## src/rtl/step_io_pkg.sv

```systemverilog
// Shared defaults and widths for the step-input front end and the FSM top that consumes it.
package step_io_pkg;

  localparam int unsigned DEBOUNCE_CYCLES_DEF = 500_000;
  localparam int unsigned AUTO_PERIOD_DEF     = 50_000_000;
  localparam int unsigned STEP_CNT_W          = 8;

  typedef logic [STEP_CNT_W-1:0] step_cnt_t;

  // Width of a counter that must hold 0..n-1, never narrower than one bit.
  function automatic int unsigned cnt_width(input int unsigned n);
    return (n > 1) ? $clog2(n) : 1;
  endfunction

endpackage

```

## src/rtl/debounce.sv

```systemverilog
// Two-flop synchronizer plus counter debouncer for one raw asynchronous input.
// Latency: CYCLES+2 edges from first sample to level_o; free-running, no backpressure.
module debounce
  import step_io_pkg::*;
#(
  parameter int unsigned CYCLES  = DEBOUNCE_CYCLES_DEF,
  parameter logic        RST_VAL = 1'b0
) (
  input  logic clk,
  input  logic rst_n,
  input  logic raw_i,
  output logic level_o
);

  localparam int unsigned      CNT_W    = cnt_width(CYCLES);
  localparam logic [CNT_W-1:0] CNT_LAST = CNT_W'(CYCLES - 1);

  logic             sync1_q, sync2_q;
  logic             level_q, level_d;
  logic [CNT_W-1:0] cnt_q, cnt_d;

  always_ff @(posedge clk or negedge rst_n) begin
    if (!rst_n) begin
      sync1_q <= RST_VAL;
      sync2_q <= RST_VAL;
      level_q <= RST_VAL;
      cnt_q   <= '0;
    end else begin
      sync1_q <= raw_i;
      sync2_q <= sync1_q;
      level_q <= level_d;
      cnt_q   <= cnt_d;
    end
  end

  // Any sample agreeing with the accepted level restarts the stability count.
  always_comb begin
    level_d = level_q;
    cnt_d   = '0;
    if (sync2_q != level_q) begin
      if (cnt_q == CNT_LAST) begin
        level_d = sync2_q;
      end else begin
        cnt_d = cnt_q + CNT_W'(1);
      end
    end
  end

  assign level_o = level_q;

endmodule

```

## src/rtl/step_input_cond.sv

```systemverilog
// Conditions raw button/switch/mode inputs into a one-cycle step enable, data level and step count.
// Latency: press to en is DEBOUNCE_CYCLES+3 edges, auto pulses every AUTO_PERIOD; no backpressure.
module step_input_cond
  import step_io_pkg::*;
#(
  parameter int unsigned DEBOUNCE_CYCLES = DEBOUNCE_CYCLES_DEF,
  parameter int unsigned AUTO_PERIOD     = AUTO_PERIOD_DEF
) (
  input  logic                  clk,
  input  logic                  rst_n,
  input  logic                  btn_step_n,
  input  logic                  sw_a,
  input  logic                  auto_mode,
  output logic                  en,
  output logic                  a,
  output logic [STEP_CNT_W-1:0] step_cnt
);

  localparam int unsigned      PRE_W    = cnt_width(AUTO_PERIOD);
  localparam logic [PRE_W-1:0] PRE_LAST = PRE_W'(AUTO_PERIOD - 1);

  // A button held through reset reaches the debounced level no later than SETTLE edges after release.
  localparam int unsigned      SETTLE      = DEBOUNCE_CYCLES + 2;
  localparam int unsigned      SETTLE_W    = cnt_width(SETTLE + 1);
  localparam logic [SETTLE_W-1:0] SETTLE_LAST = SETTLE_W'(SETTLE);

  logic                btn_n_lvl;
  logic                sw_lvl;
  logic                pressed;
  logic                auto_s1_q, auto_s2_q;
  logic                prev_q;
  logic                armed_q, armed_d;
  logic [SETTLE_W-1:0] settle_q, settle_d;
  logic [PRE_W-1:0]    pre_q, pre_d;
  logic                wrap;
  logic                en_q, en_d;
  step_cnt_t           cnt_q, cnt_d;

  debounce #(
    .CYCLES  (DEBOUNCE_CYCLES),
    .RST_VAL (1'b1)
  ) u_db_btn (
    .clk     (clk),
    .rst_n   (rst_n),
    .raw_i   (btn_step_n),
    .level_o (btn_n_lvl)
  );

  debounce #(
    .CYCLES  (DEBOUNCE_CYCLES),
    .RST_VAL (1'b0)
  ) u_db_sw (
    .clk     (clk),
    .rst_n   (rst_n),
    .raw_i   (sw_a),
    .level_o (sw_lvl)
  );

  assign pressed = ~btn_n_lvl;

  always_ff @(posedge clk or negedge rst_n) begin
    if (!rst_n) begin
      auto_s1_q <= 1'b0;
      auto_s2_q <= 1'b0;
      prev_q    <= 1'b0;
      armed_q   <= 1'b0;
      settle_q  <= '0;
      pre_q     <= '0;
      en_q      <= 1'b0;
      cnt_q     <= '0;
    end else begin
      auto_s1_q <= auto_mode;
      auto_s2_q <= auto_s1_q;
      prev_q    <= pressed;
      armed_q   <= armed_d;
      settle_q  <= settle_d;
      pre_q     <= pre_d;
      en_q      <= en_d;
      cnt_q     <= cnt_d;
    end
  end

  always_comb begin
    settle_d = settle_q;
    if (settle_q != SETTLE_LAST) begin
      settle_d = settle_q + SETTLE_W'(1);
    end

    // Manual presses only count once the button has been seen released after reset.
    armed_d = armed_q | ((settle_q == SETTLE_LAST) & ~pressed);

    pre_d = '0;
    wrap  = 1'b0;
    if (auto_s2_q) begin
      if (pre_q == PRE_LAST) begin
        wrap = 1'b1;
      end else begin
        pre_d = pre_q + PRE_W'(1);
      end
    end

    if (auto_s2_q) begin
      en_d = wrap;
    end else begin
      en_d = pressed & ~prev_q & armed_q;
    end
    if (en_q) begin
      en_d = 1'b0;
    end

    cnt_d = cnt_q;
    if (en_q) begin
      cnt_d = cnt_q + step_cnt_t'(1);
    end
  end

  assign en       = en_q;
  assign a        = sw_lvl;
  assign step_cnt = cnt_q;

endmodule

```

## config.mk

```make
export PLATFORM = ihp-sg13g2
export DESIGN_NAME = step_input_cond
export DESIGN_NICKNAME = d
export VERILOG_FILES = /design/src/rtl/step_io_pkg.sv /design/src/rtl/debounce.sv /design/src/rtl/step_input_cond.sv
export SDC_FILE = /design/constraint.sdc
export NUM_CORES = 1
export LEC_CHECK = 0
export BUFFER_PORTS_ARGS = -buffer_cell sg13g2_buf_2
export CORE_MARGIN = 22
export CORE_UTILIZATION = 45
export CTS_CLUSTER_SIZE = 8
export DETAILED_ROUTE_END_ITERATION = 7
export HOLD_SLACK_MARGIN = 0.1
export PLACE_DENSITY = 0.64
export SYNTH_ARGS = -nofsm -noshare
export SYNTH_HDL_FRONTEND = slang
export SYNTH_SLANG_ARGS = --single-unit
export TNS_END_PERCENT = 100
```

## constraint.sdc

```tcl
create_clock -name clk -period 2.7 [get_ports clk]
set_input_delay 0 -clock clk [delete_from_list [all_inputs] [get_ports clk]]
set_output_delay 0 -clock clk [all_outputs]
set_load 0.005 [all_outputs]
```

==> summary.txt, run 1 <==
Status
  • Status: finished with violations
  • Failing checks: fanout limit

Placement
  • Placement Setup Slack: 1.27 ns
  • Weighted congestion reported at the end of routability-driven placement: 0.465
  • Half-perimeter wire length after detailed placement: 7840 um
  • # port buffers: 14

Timing
  • Worst rel slew slack: 84.5%
  • Number of failing setup endpoints in the final timing report: 0
  • Clk_skew: 0.00826 ns
  • Time the worst path needs with I/O delays and setup: 1.43 ns
  • Fin Setup TNS: 0 ns
  • Transition at the pin with the smallest max-transition slack: 0.390 ns
  • Final hold violation count: 0
  • Worst setup slack after layout: 1.27 ns
  • RSZ-0062 raised after global routing: false
  • Pins over their fanout limit: 1
  • Number of slew-limit violations in the final report: 0
  • Crit share post-route: 53.1%
  • Achievable clock frequency: 698 MHz

Synth
  • Instance count of the mapped netlist: 439
  • Seq cells post-synth: 102
  • Total number of yosys warnings: 1
  • Net count after synthesis: 444
  • Portion of the post-synthesis area used by sequential elements: 58.9%
  • Most instantiated library cell after synthesis: sg13g2_dfrbpq_1
  • Mapped Avg Cell Area: 19.3 um2
  • Most area-hungry cell type in the Yosys netlist: sg13g2_dfrbpq_1
  • Syn Std Cell Area: 8490 um2
  • Number of library cell types mapped by synthesis: 31
  • Most used flip-flop cell after synthesis: sg13g2_dfrbpq_1
  • Area share of the largest cell type after synthesis: 58.9%
  • Largest cells by area after synthesis: sg13g2_dfrbpq_1, sg13g2_xnor2_1, sg13g2_xor2_1
  • Most common library cells after synthesis: sg13g2_dfrbpq_1, sg13g2_nor2_1, sg13g2_xnor2_1, sg13g2_xor2_1, sg13g2_nand2_1

Worst setup path
  • Depth of the worst register-to-register path: 5
  • Critical path cell sequence: nand4_1, nor3_2, a21o_1, buf_1, nor2_1
  • Startpoint of the worst-slack reg-to-reg timing path: pre_q[0]
  • Sort of element at the end of the critical path: flop
  • CP required: 2.92 ns
  • Crit Path Category: flop to flop
  • Buffers and inverters on the worst path: 1
  • Crit path launch type: flop
  • Reg2reg setup slack: 1.27 ns
  • Slowest stage cell, crit path: sg13g2_nand4_1
  • Worst reg2reg path endpoint: pre_q[15]
  • Arrival time of data at the critical path endpoint: 1.66 ns
  • Largest delay share family, worst path: simple AND/OR/NAND/NOR gates
  • Maximum fanout along the worst path: 7
  • CP peak stage delay: 0.32 ns
  • Stages on the worst setup path: 5

Drt
  • Routed length per instance: 22.1 um
  • Remaining number of nets flagged by the antenna check after routing: 0
  • Via count of the routed design: 2993
  • Metal4 wirelength from detailed routing: 125 um
  • Uppermost routed layer: Metal4
  • Metal2 layer wirelength in the final routing: 6250 um
  • First-pass detailed-route iteration total: 4
  • Routed via count divided by cell count: 6.08
  • Final routed wirelength across all metal layers: 10900 um
  • DRT iter0 DRCs: 110
  • Routed length on Metal3: 4510 um
  • Residual DRC count: 0

Global routing
  • Initial antenna violation count: 0
  • Global-route wire length before repair: 18300 um
  • Overall global routing resource usage: 4.72%
  • Vias in the first global route: 3170
  • Global route overflow: 0
  • Maximum number of pins on one net before global-route repair: 17

Pwr
  • P per Cell Area: 320 nW/um2
  • Static leakage: 0.636 uW
  • Highest ir drop seen on vdd: 0.00576 V

Floorplanning
  • Number of well taps: 0
  • I/O pin cnt: 15
  • Die Y: 181 um
  • Standard-cell rows: 36
  • Core area: 18600 um2
  • Total die area: 32900 um2
  • Chip width: 181 um
  • Effective utilization at floorplan: 45.6%

Layout
  • Proportion of layout cells with a drive suffix above 1: 7.72%
  • Sequential cell area: 5000 um2
  • Post-synthesis to final-layout area growth: 7.89%
  • Layout fillers: 1033
  • Total area of multi-input combinational cells: 3210 um2
  • Count of antenna diodes in the layout: 0
  • Nets: 489

Worst hold path
  • Hold path startpoint: u_db_sw.sync1_q
  • Hold Path Stages: 0
  • End point of the most critical hold path: u_db_sw.sync2_q
  • Tightest Hold Check Type: flop to flop

Clocking
  • Clock Latency Late Sink: 0.34 ns
  • Number of buffers added to fix hold violations after cts: 5
  • Root buffer selected by CTS: sg13g2_buf_4
  • Post-CTS Setup Repair Bufs: 0
  • TritonCTS Buffers: 17
  • CTS-repair resized insts: 0
  • Clock tree sinks: 102
  • CTS H-tree lvls: 4
  • Clock buffer depth: 2
  • Clock slew at reported path FFs: 0.04 ns
  • CTS tree: built

Run
  • Max cap viols: 0
layout by cell type (no fill, tap or decap):
master | synthesis | layout
sg13g2_and4_1 | 3 | 3
sg13g2_a21o_1 | 1 | 1
sg13g2_nor2b_1 | 1 | 1
sg13g2_nor2_1 | 75 | 75
sg13g2_or4_1 | 1 | 1
sg13g2_nand3b_1 | 2 | 2
sg13g2_buf_8 | 2 | 16
sg13g2_nor4_1 | 15 | 15
sg13g2_and2_1 | 1 | 1
sg13g2_xor2_1 | 38 | 38
sg13g2_buf_4 | 2 | 1
sg13g2_o21ai_1 | 1 | 1
sg13g2_nor3_2 | 1 | 1
sg13g2_mux2_1 | 2 | 2
sg13g2_nand2_1 | 29 | 29
sg13g2_or2_1 | 2 | 2
sg13g2_nor2_2 | 1 | 1
sg13g2_nand3_1 | 28 | 28
sg13g2_buf_1 | 10 | 23
sg13g2_nor3_1 | 4 | 4
sg13g2_buf_2 | 4 | 14
sg13g2_dlygate4sd3_1 | 0 | 7
sg13g2_nor4_2 | 2 | 2
sg13g2_dfrbpq_1 | 102 | 102
sg13g2_a21oi_1 | 3 | 3
sg13g2_nand2b_1 | 8 | 8
sg13g2_nand2_2 | 1 | 1
sg13g2_nand4_1 | 26 | 26
sg13g2_and3_1 | 5 | 5
sg13g2_inv_1 | 18 | 28
sg13g2_xnor2_1 | 49 | 49
sg13g2_or3_2 | 2 | 2
power breakdown:
group | total [uW] | switching (uW) | internal [uW]
sequential | 2060 | 9.22 | 2050
combinational | 52.6 | 33.7 | 18.9
clock | 822 | 363 | 459
total | 2930 | 406 | 2530
stage by stage:
| stage | instances | total power (uW) | util, % | area, um2 | hold WS, ns |
|---|---|---|---|---|---|
| 2_1_floorplan | 439 | 2100 | - | 8490 | 0.0322 |
| 3_3_place_gp | 458 | 2130 | 46.2 | 8590 | 0.0914 |
| 3_5_place_dp | 458 | 2130 | 46.2 | 8590 | 0.0910 |
| 4_1_cts | 490 | 2950 | 49.0 | 9120 | 0.103 |
| 5_1_grt | 492 | 3010 | 49.2 | 9160 | 0.189 |
| 6_report | 492 | 2930 | 49.2 | 9160 | 0.194 |
area by class of cell:
type | instances | area share, %
clock inverters | 10 | 0.595
multi-input cells | 301 | 35.0
repair buffers | 44 | 4.46
inverters | 18 | 1.07
flip-flops and latches | 102 | 54.6
clock buffers | 17 | 4.28
state kept, by name (all words and copies together) (netlist names), 8 cells and up:
register / cells
pre_q: 26
settle_q: 19
step_cnt: 8
u_db_btn.cnt_q: 19
u_db_sw.cnt_q: 19
layer usage:
metal / GRT usage, % / vias up
Metal3: 7.35 / 25
Metal5: 0 / -
Metal1: - / 1639
Metal2: 12.1 / 1329
Metal4: 0 / 0
logic make-up after synthesis:
logic type      synth area share [%]
xor+xnor                        14.9
compound gates                 0.577
flops                           58.9
mux                            0.428
simple gates                    21.9
buf+inv                         3.34
worst reg2reg max path: cells and delay by family, from the launching register on:
family                 cells  stage delay (ns)
and+or+nand+nor            3             0.65
buffers and inverters      1             0.18
AOI/OAI and AO/OA          1             0.24
DFF                        1             0.25
worst max path at each step:
stage,to,slack (ns),start
after global routing,pre_q[15],1.12,pre_q[0]
after floorplan,pre_q[23],1.53,pre_q[0]
after global placement,pre_q[23],1.35,pre_q[0]
final,pre_q[15],1.27,pre_q[0]
after detailed placement,pre_q[15],1.27,pre_q[0]
after CTS,pre_q[15],1.26,pre_q[0]
No activity file was read; power rests on OpenSTA's default activity.
==> run 2: changes to the inputs <==
--- a/config.mk
+++ b/config.mk
@@ -5,13 +5,14 @@
 export SDC_FILE = /design/constraint.sdc
 export NUM_CORES = 1
 export LEC_CHECK = 0
+export ABC_AREA = 1
 export BUFFER_PORTS_ARGS = -buffer_cell sg13g2_buf_2
 export CORE_MARGIN = 22
 export CORE_UTILIZATION = 45
 export CTS_CLUSTER_SIZE = 8
 export DETAILED_ROUTE_END_ITERATION = 7
 export HOLD_SLACK_MARGIN = 0.1
-export PLACE_DENSITY = 0.64
+export PLACE_DENSITY = 0.67
 export SYNTH_ARGS = -nofsm -noshare
 export SYNTH_HDL_FRONTEND = slang
 export SYNTH_SLANG_ARGS = --single-unit
==> constraint.sdc (replaced) <==
create_clock -name clk -period 1.2 [get_ports clk]
set_input_delay 0 -clock clk [delete_from_list [all_inputs] [get_ports clk]]
set_output_delay 0 -clock clk [all_outputs]
set_load 0.005 [all_outputs]
==> run 2 against run 1 <==
The flow finishes with violations (fanout limit, setup timing). Highest routed layer unchanged. Power increased by 140%. Cell count increased by 42%. Combinational power increased to 6.1 times the previous value. Largest cell class unchanged. Critical endpoint is now pre_q[19]. Routed wire length increased by 25%. Global-route usage increased by 1.5 points.
==> summary.txt, run 2 <==
Status
  • Status: finished with violations
  • Failing checks: fanout limit, setup timing

Worst setup path
  • Reg2reg setup slack: -0.41 ns (-1.67 ns)
  • Maximum fanout along the worst path: 3 (-4)
  • Arrival time of data at the critical path endpoint: 1.82 ns (+0.16 ns)
  • Slowest stage cell, crit path: sg13g2_dfrbpq_2
  • CP required: 1.41 ns (-1.51 ns)
  • Library cell appearing most often on the critical path: sg13g2_nor3_2
  • Sort of element at the end of the critical path: flop
  • Crit Path Category: flop to flop
  • Critical path cell sequence: buf_2, inv_2, nor3_2, nand4_1, nor3_2, nand3_1, nor3_2, nand3_1, buf_2, nor3_2, nor2_1, nor3_2
  • Crit path launch type: flop
  • CP peak stage delay: 0.20 ns (-0.12 ns)

Synth
  • Largest cells by area after synthesis: sg13g2_dfrbpq_1, sg13g2_nor3_1, sg13g2_nor2_1
  • Area share of the largest cell type after synthesis: 60.9% (+2.0 points)
  • Most area-hungry cell type in the Yosys netlist: sg13g2_dfrbpq_1
  • Mapped Avg Cell Area: 17.5 um2 (-9.5%)
  • Most common library cells after synthesis: sg13g2_dfrbpq_1, sg13g2_inv_1, sg13g2_nor2_1, sg13g2_nor3_1, sg13g2_nand2_1
  • Instance count of the mapped netlist: 469 (+6.8%)
  • Most instantiated library cell after synthesis: sg13g2_dfrbpq_1
  • Number of library cell types mapped by synthesis: 25 (-19%)
  • Most used flip-flop cell after synthesis: sg13g2_dfrbpq_1
  • Seq cells post-synth: 102 (unchanged)
  • Syn Std Cell Area: 8210 um2 (-3.3%)
  • Total number of yosys warnings: 1 (unchanged)
  • Net count after synthesis: 474 (+6.8%)
  • Portion of the post-synthesis area used by sequential elements: 60.9% (+2.0 points)

Pwr
  • Highest ir drop seen on vdd: 0.00986 V (+71%)
  • Static leakage: 0.508 uW (-20%)
  • P per Cell Area: 661 nW/um2 (+110%)

Floorplanning
  • Die Y: 179 um (-1.2%)
  • Total die area: 32100 um2 (-2.5%)
  • Standard-cell rows: 35 (-2.8%)
  • Number of well taps: 0 (unchanged)
  • Effective utilization at floorplan: 46.0% (+0.41 points)
  • Chip width: 179 um (-1.2%)
  • I/O pin cnt: 15 (unchanged)
  • Core area: 17800 um2 (-4.1%)

Timing
  • Worst rel slew slack: 90.2% (+5.7 points)
  • Worst setup slack after layout: -0.408 ns (-1.67 ns)
  • Pins over their fanout limit: 1 (unchanged)
  • Time the worst path needs with I/O delays and setup: 1.61 ns (+0.174 ns)
  • Worst hold margin: 0.131 ns (-0.0625 ns)
  • Crit share post-route: 134% (+81 points)
  • Transition at the pin with the smallest max-transition slack: 0.246 ns (-0.144 ns)
  • RSZ-0062 raised after global routing: true
  • Number of slew-limit violations in the final report: 0 (unchanged)
  • Final hold violation count: 0 (unchanged)
  • Number of failing setup endpoints in the final timing report: 43 (+43)
  • Clk_skew: 0.00500 ns (-0.00325 ns)
  • Achievable clock frequency: 622 MHz (-11%)

Placement
  • Weighted congestion reported at the end of routability-driven placement: 0.459 (-1.3%)
  • Half-perimeter wire length after detailed placement: 8880 um (+13%)
  • # port buffers: 14 (unchanged)
  • Placement Setup Slack: -0.305 ns (-1.58 ns)

Layout
  • Post-synthesis to final-layout area growth: 29.6%
  • Flip-flop count of the largest register after layout: 26 (unchanged)
  • Most common cell after layout, fill and taps aside: sg13g2_buf_1
  • Final core utilization: 59.6% (+10 points)
  • Most used cells in the layout excluding fill and tap cells: sg13g2_buf_1, sg13g2_dfrbpq_1, sg13g2_inv_1, sg13g2_nor2_1, sg13g2_nor3_1
  • Count of antenna diodes in the layout: 0 (unchanged)
  • Proportion of layout cells with a drive suffix above 1: 24.2% (+17 points)
  • Nets: 689 (+41%)
  • Biggest register: pre_q

Global routing
  • Global route overflow: 0 (unchanged)
  • Maximum number of pins on one net before global-route repair: 17 (unchanged)
  • Overall global routing resource usage: 6.27% (+1.5 points)
  • Initial antenna violation count: 0 (unchanged)
  • Global-route wire length before repair: 23500 um (+29%)
  • Vias in the first global route: 4077 (+29%)

Drt
  • DRT iter0 DRCs: 157 (+43%)
  • Routed via count divided by cell count: 5.36 (-12%)
  • First-pass detailed-route iteration total: 4 (unchanged)
  • Routed length per instance: 19.6 um (-12%)
  • Via count of the routed design: 3739 (+25%)
  • Final routed wirelength across all metal layers: 13600 um (+25%)
  • Remaining number of nets flagged by the antenna check after routing: 0 (unchanged)
  • Residual DRC count: 0 (unchanged)

Clocking
  • TritonCTS Buffers: 17 (unchanged)
  • Root buffer selected by CTS: sg13g2_buf_4
  • Clock slew at reported path FFs: 0.04 ns (about the same)
  • Clock Latency Late Sink: 0.33 ns (about the same)
  • Clock tree sinks: 102 (unchanged)
  • CTS tree: built
  • Clock buffer depth: 2 (unchanged)
  • CTS H-tree lvls: 4 (unchanged)

Worst hold path
  • Tightest Hold Check Type: input port to flop

Run
  • Max cap viols: 0 (unchanged)
run 2: cell count changes in the layout (fill, tap and decap cells not counted), sizes merged, moves of 19 or more:
| cell | change |
|---|---|
| buf | +162 |
| inv | +53 |
| nand4 | -19 |
| nor2b | +19 |
| nor3 | +66 |
| xnor2 | -36 |
| xor2 | -26 |
run 2: worst max-delay path, delay by kind of cell (launching register included):
kind | cells | cell delay (ns)
DFF | 1 | 0.20
and+or+nand+nor | 9 | 1.04
buffers and inverters | 3 | 0.24
run 2: worst paths after layout:
kind,from,to,cells after the start
setup / recovery,pre_q[2],pre_q[19],12
hold / removal,sw_a,u_db_sw.sync1_q,2
setup reg to reg,pre_q[2],pre_q[19],12
hold reg to reg,u_db_btn.sync1_q,u_db_btn.sync2_q,0
max in group asynchronous,rst_n,pre_q[1],4
min in group asynchronous,rst_n,u_db_btn.cnt_q[15],2
run 2: metrics by stage:
step                std cells  setup TNS [ns]  total power (uW)  area (um2)
floorplan                 469           -5.42              4920        8260
CTS                       726          -10.38              7050       10600
global route              697          -16.42              7240       10600
finish                    697           -9.92              7030       10600
global placement          591           -5.83              5110        9210
detailed placement        591           -6.94              5120        9210
run 2: power by group:
part	internal, uW	total [uW]	switching [uW]
clock network	1080	1930	849
logic	168	323	156
registers	4730	4780	50.4
total	5970	7030	1060
run 2: cell families (layout without fill, tap and decap cells):
family | count (synthesis) | after routing | synth area share (%)
AND/OR/NAND/NOR | 255 | 255 | 28.1
flip-flops | 102 | 102 | 60.9
buffers and inverters | 74 | 302 | 4.97
XOR/XNOR | 25 | 25 | 4.42
AO/OA/AOI/OAI | 11 | 11 | 1.22
multiplexers | 2 | 2 | 0.442
run 2: routing by layer:
layer | wire, um | track usage, % | up-vias | part of all wire [%]
Metal2 | 8160 | 17.2 | 1641 | 60
Metal5 | 0 | 0 | - | 0
Metal1 | - | - | 2037 | -
Metal4 | 322 | 0.288 | 0 | 2.4
Metal3 | 5150 | 8.71 | 61 | 38
run 2: timing repair:
action	CTS	global route
endpoints found under the hold margin	17	1
gates resized for setup	42	57
pin swaps	19	32
hold buffers	4	1
endpoints found under the setup margin	37	59
setup buffers	106	35
run 2: final cells by class:
cell class / count / area (um2)
Multi-Input combinational cell: 293 / 3070
Clock buffer: 22 / 428
Inverter: 71 / 421
Fill cell: 929 / 7200
Timing Repair Buffer: 199 / 1650
Clock inverter: 10 / 54.4
Sequential cell: 102 / 5020
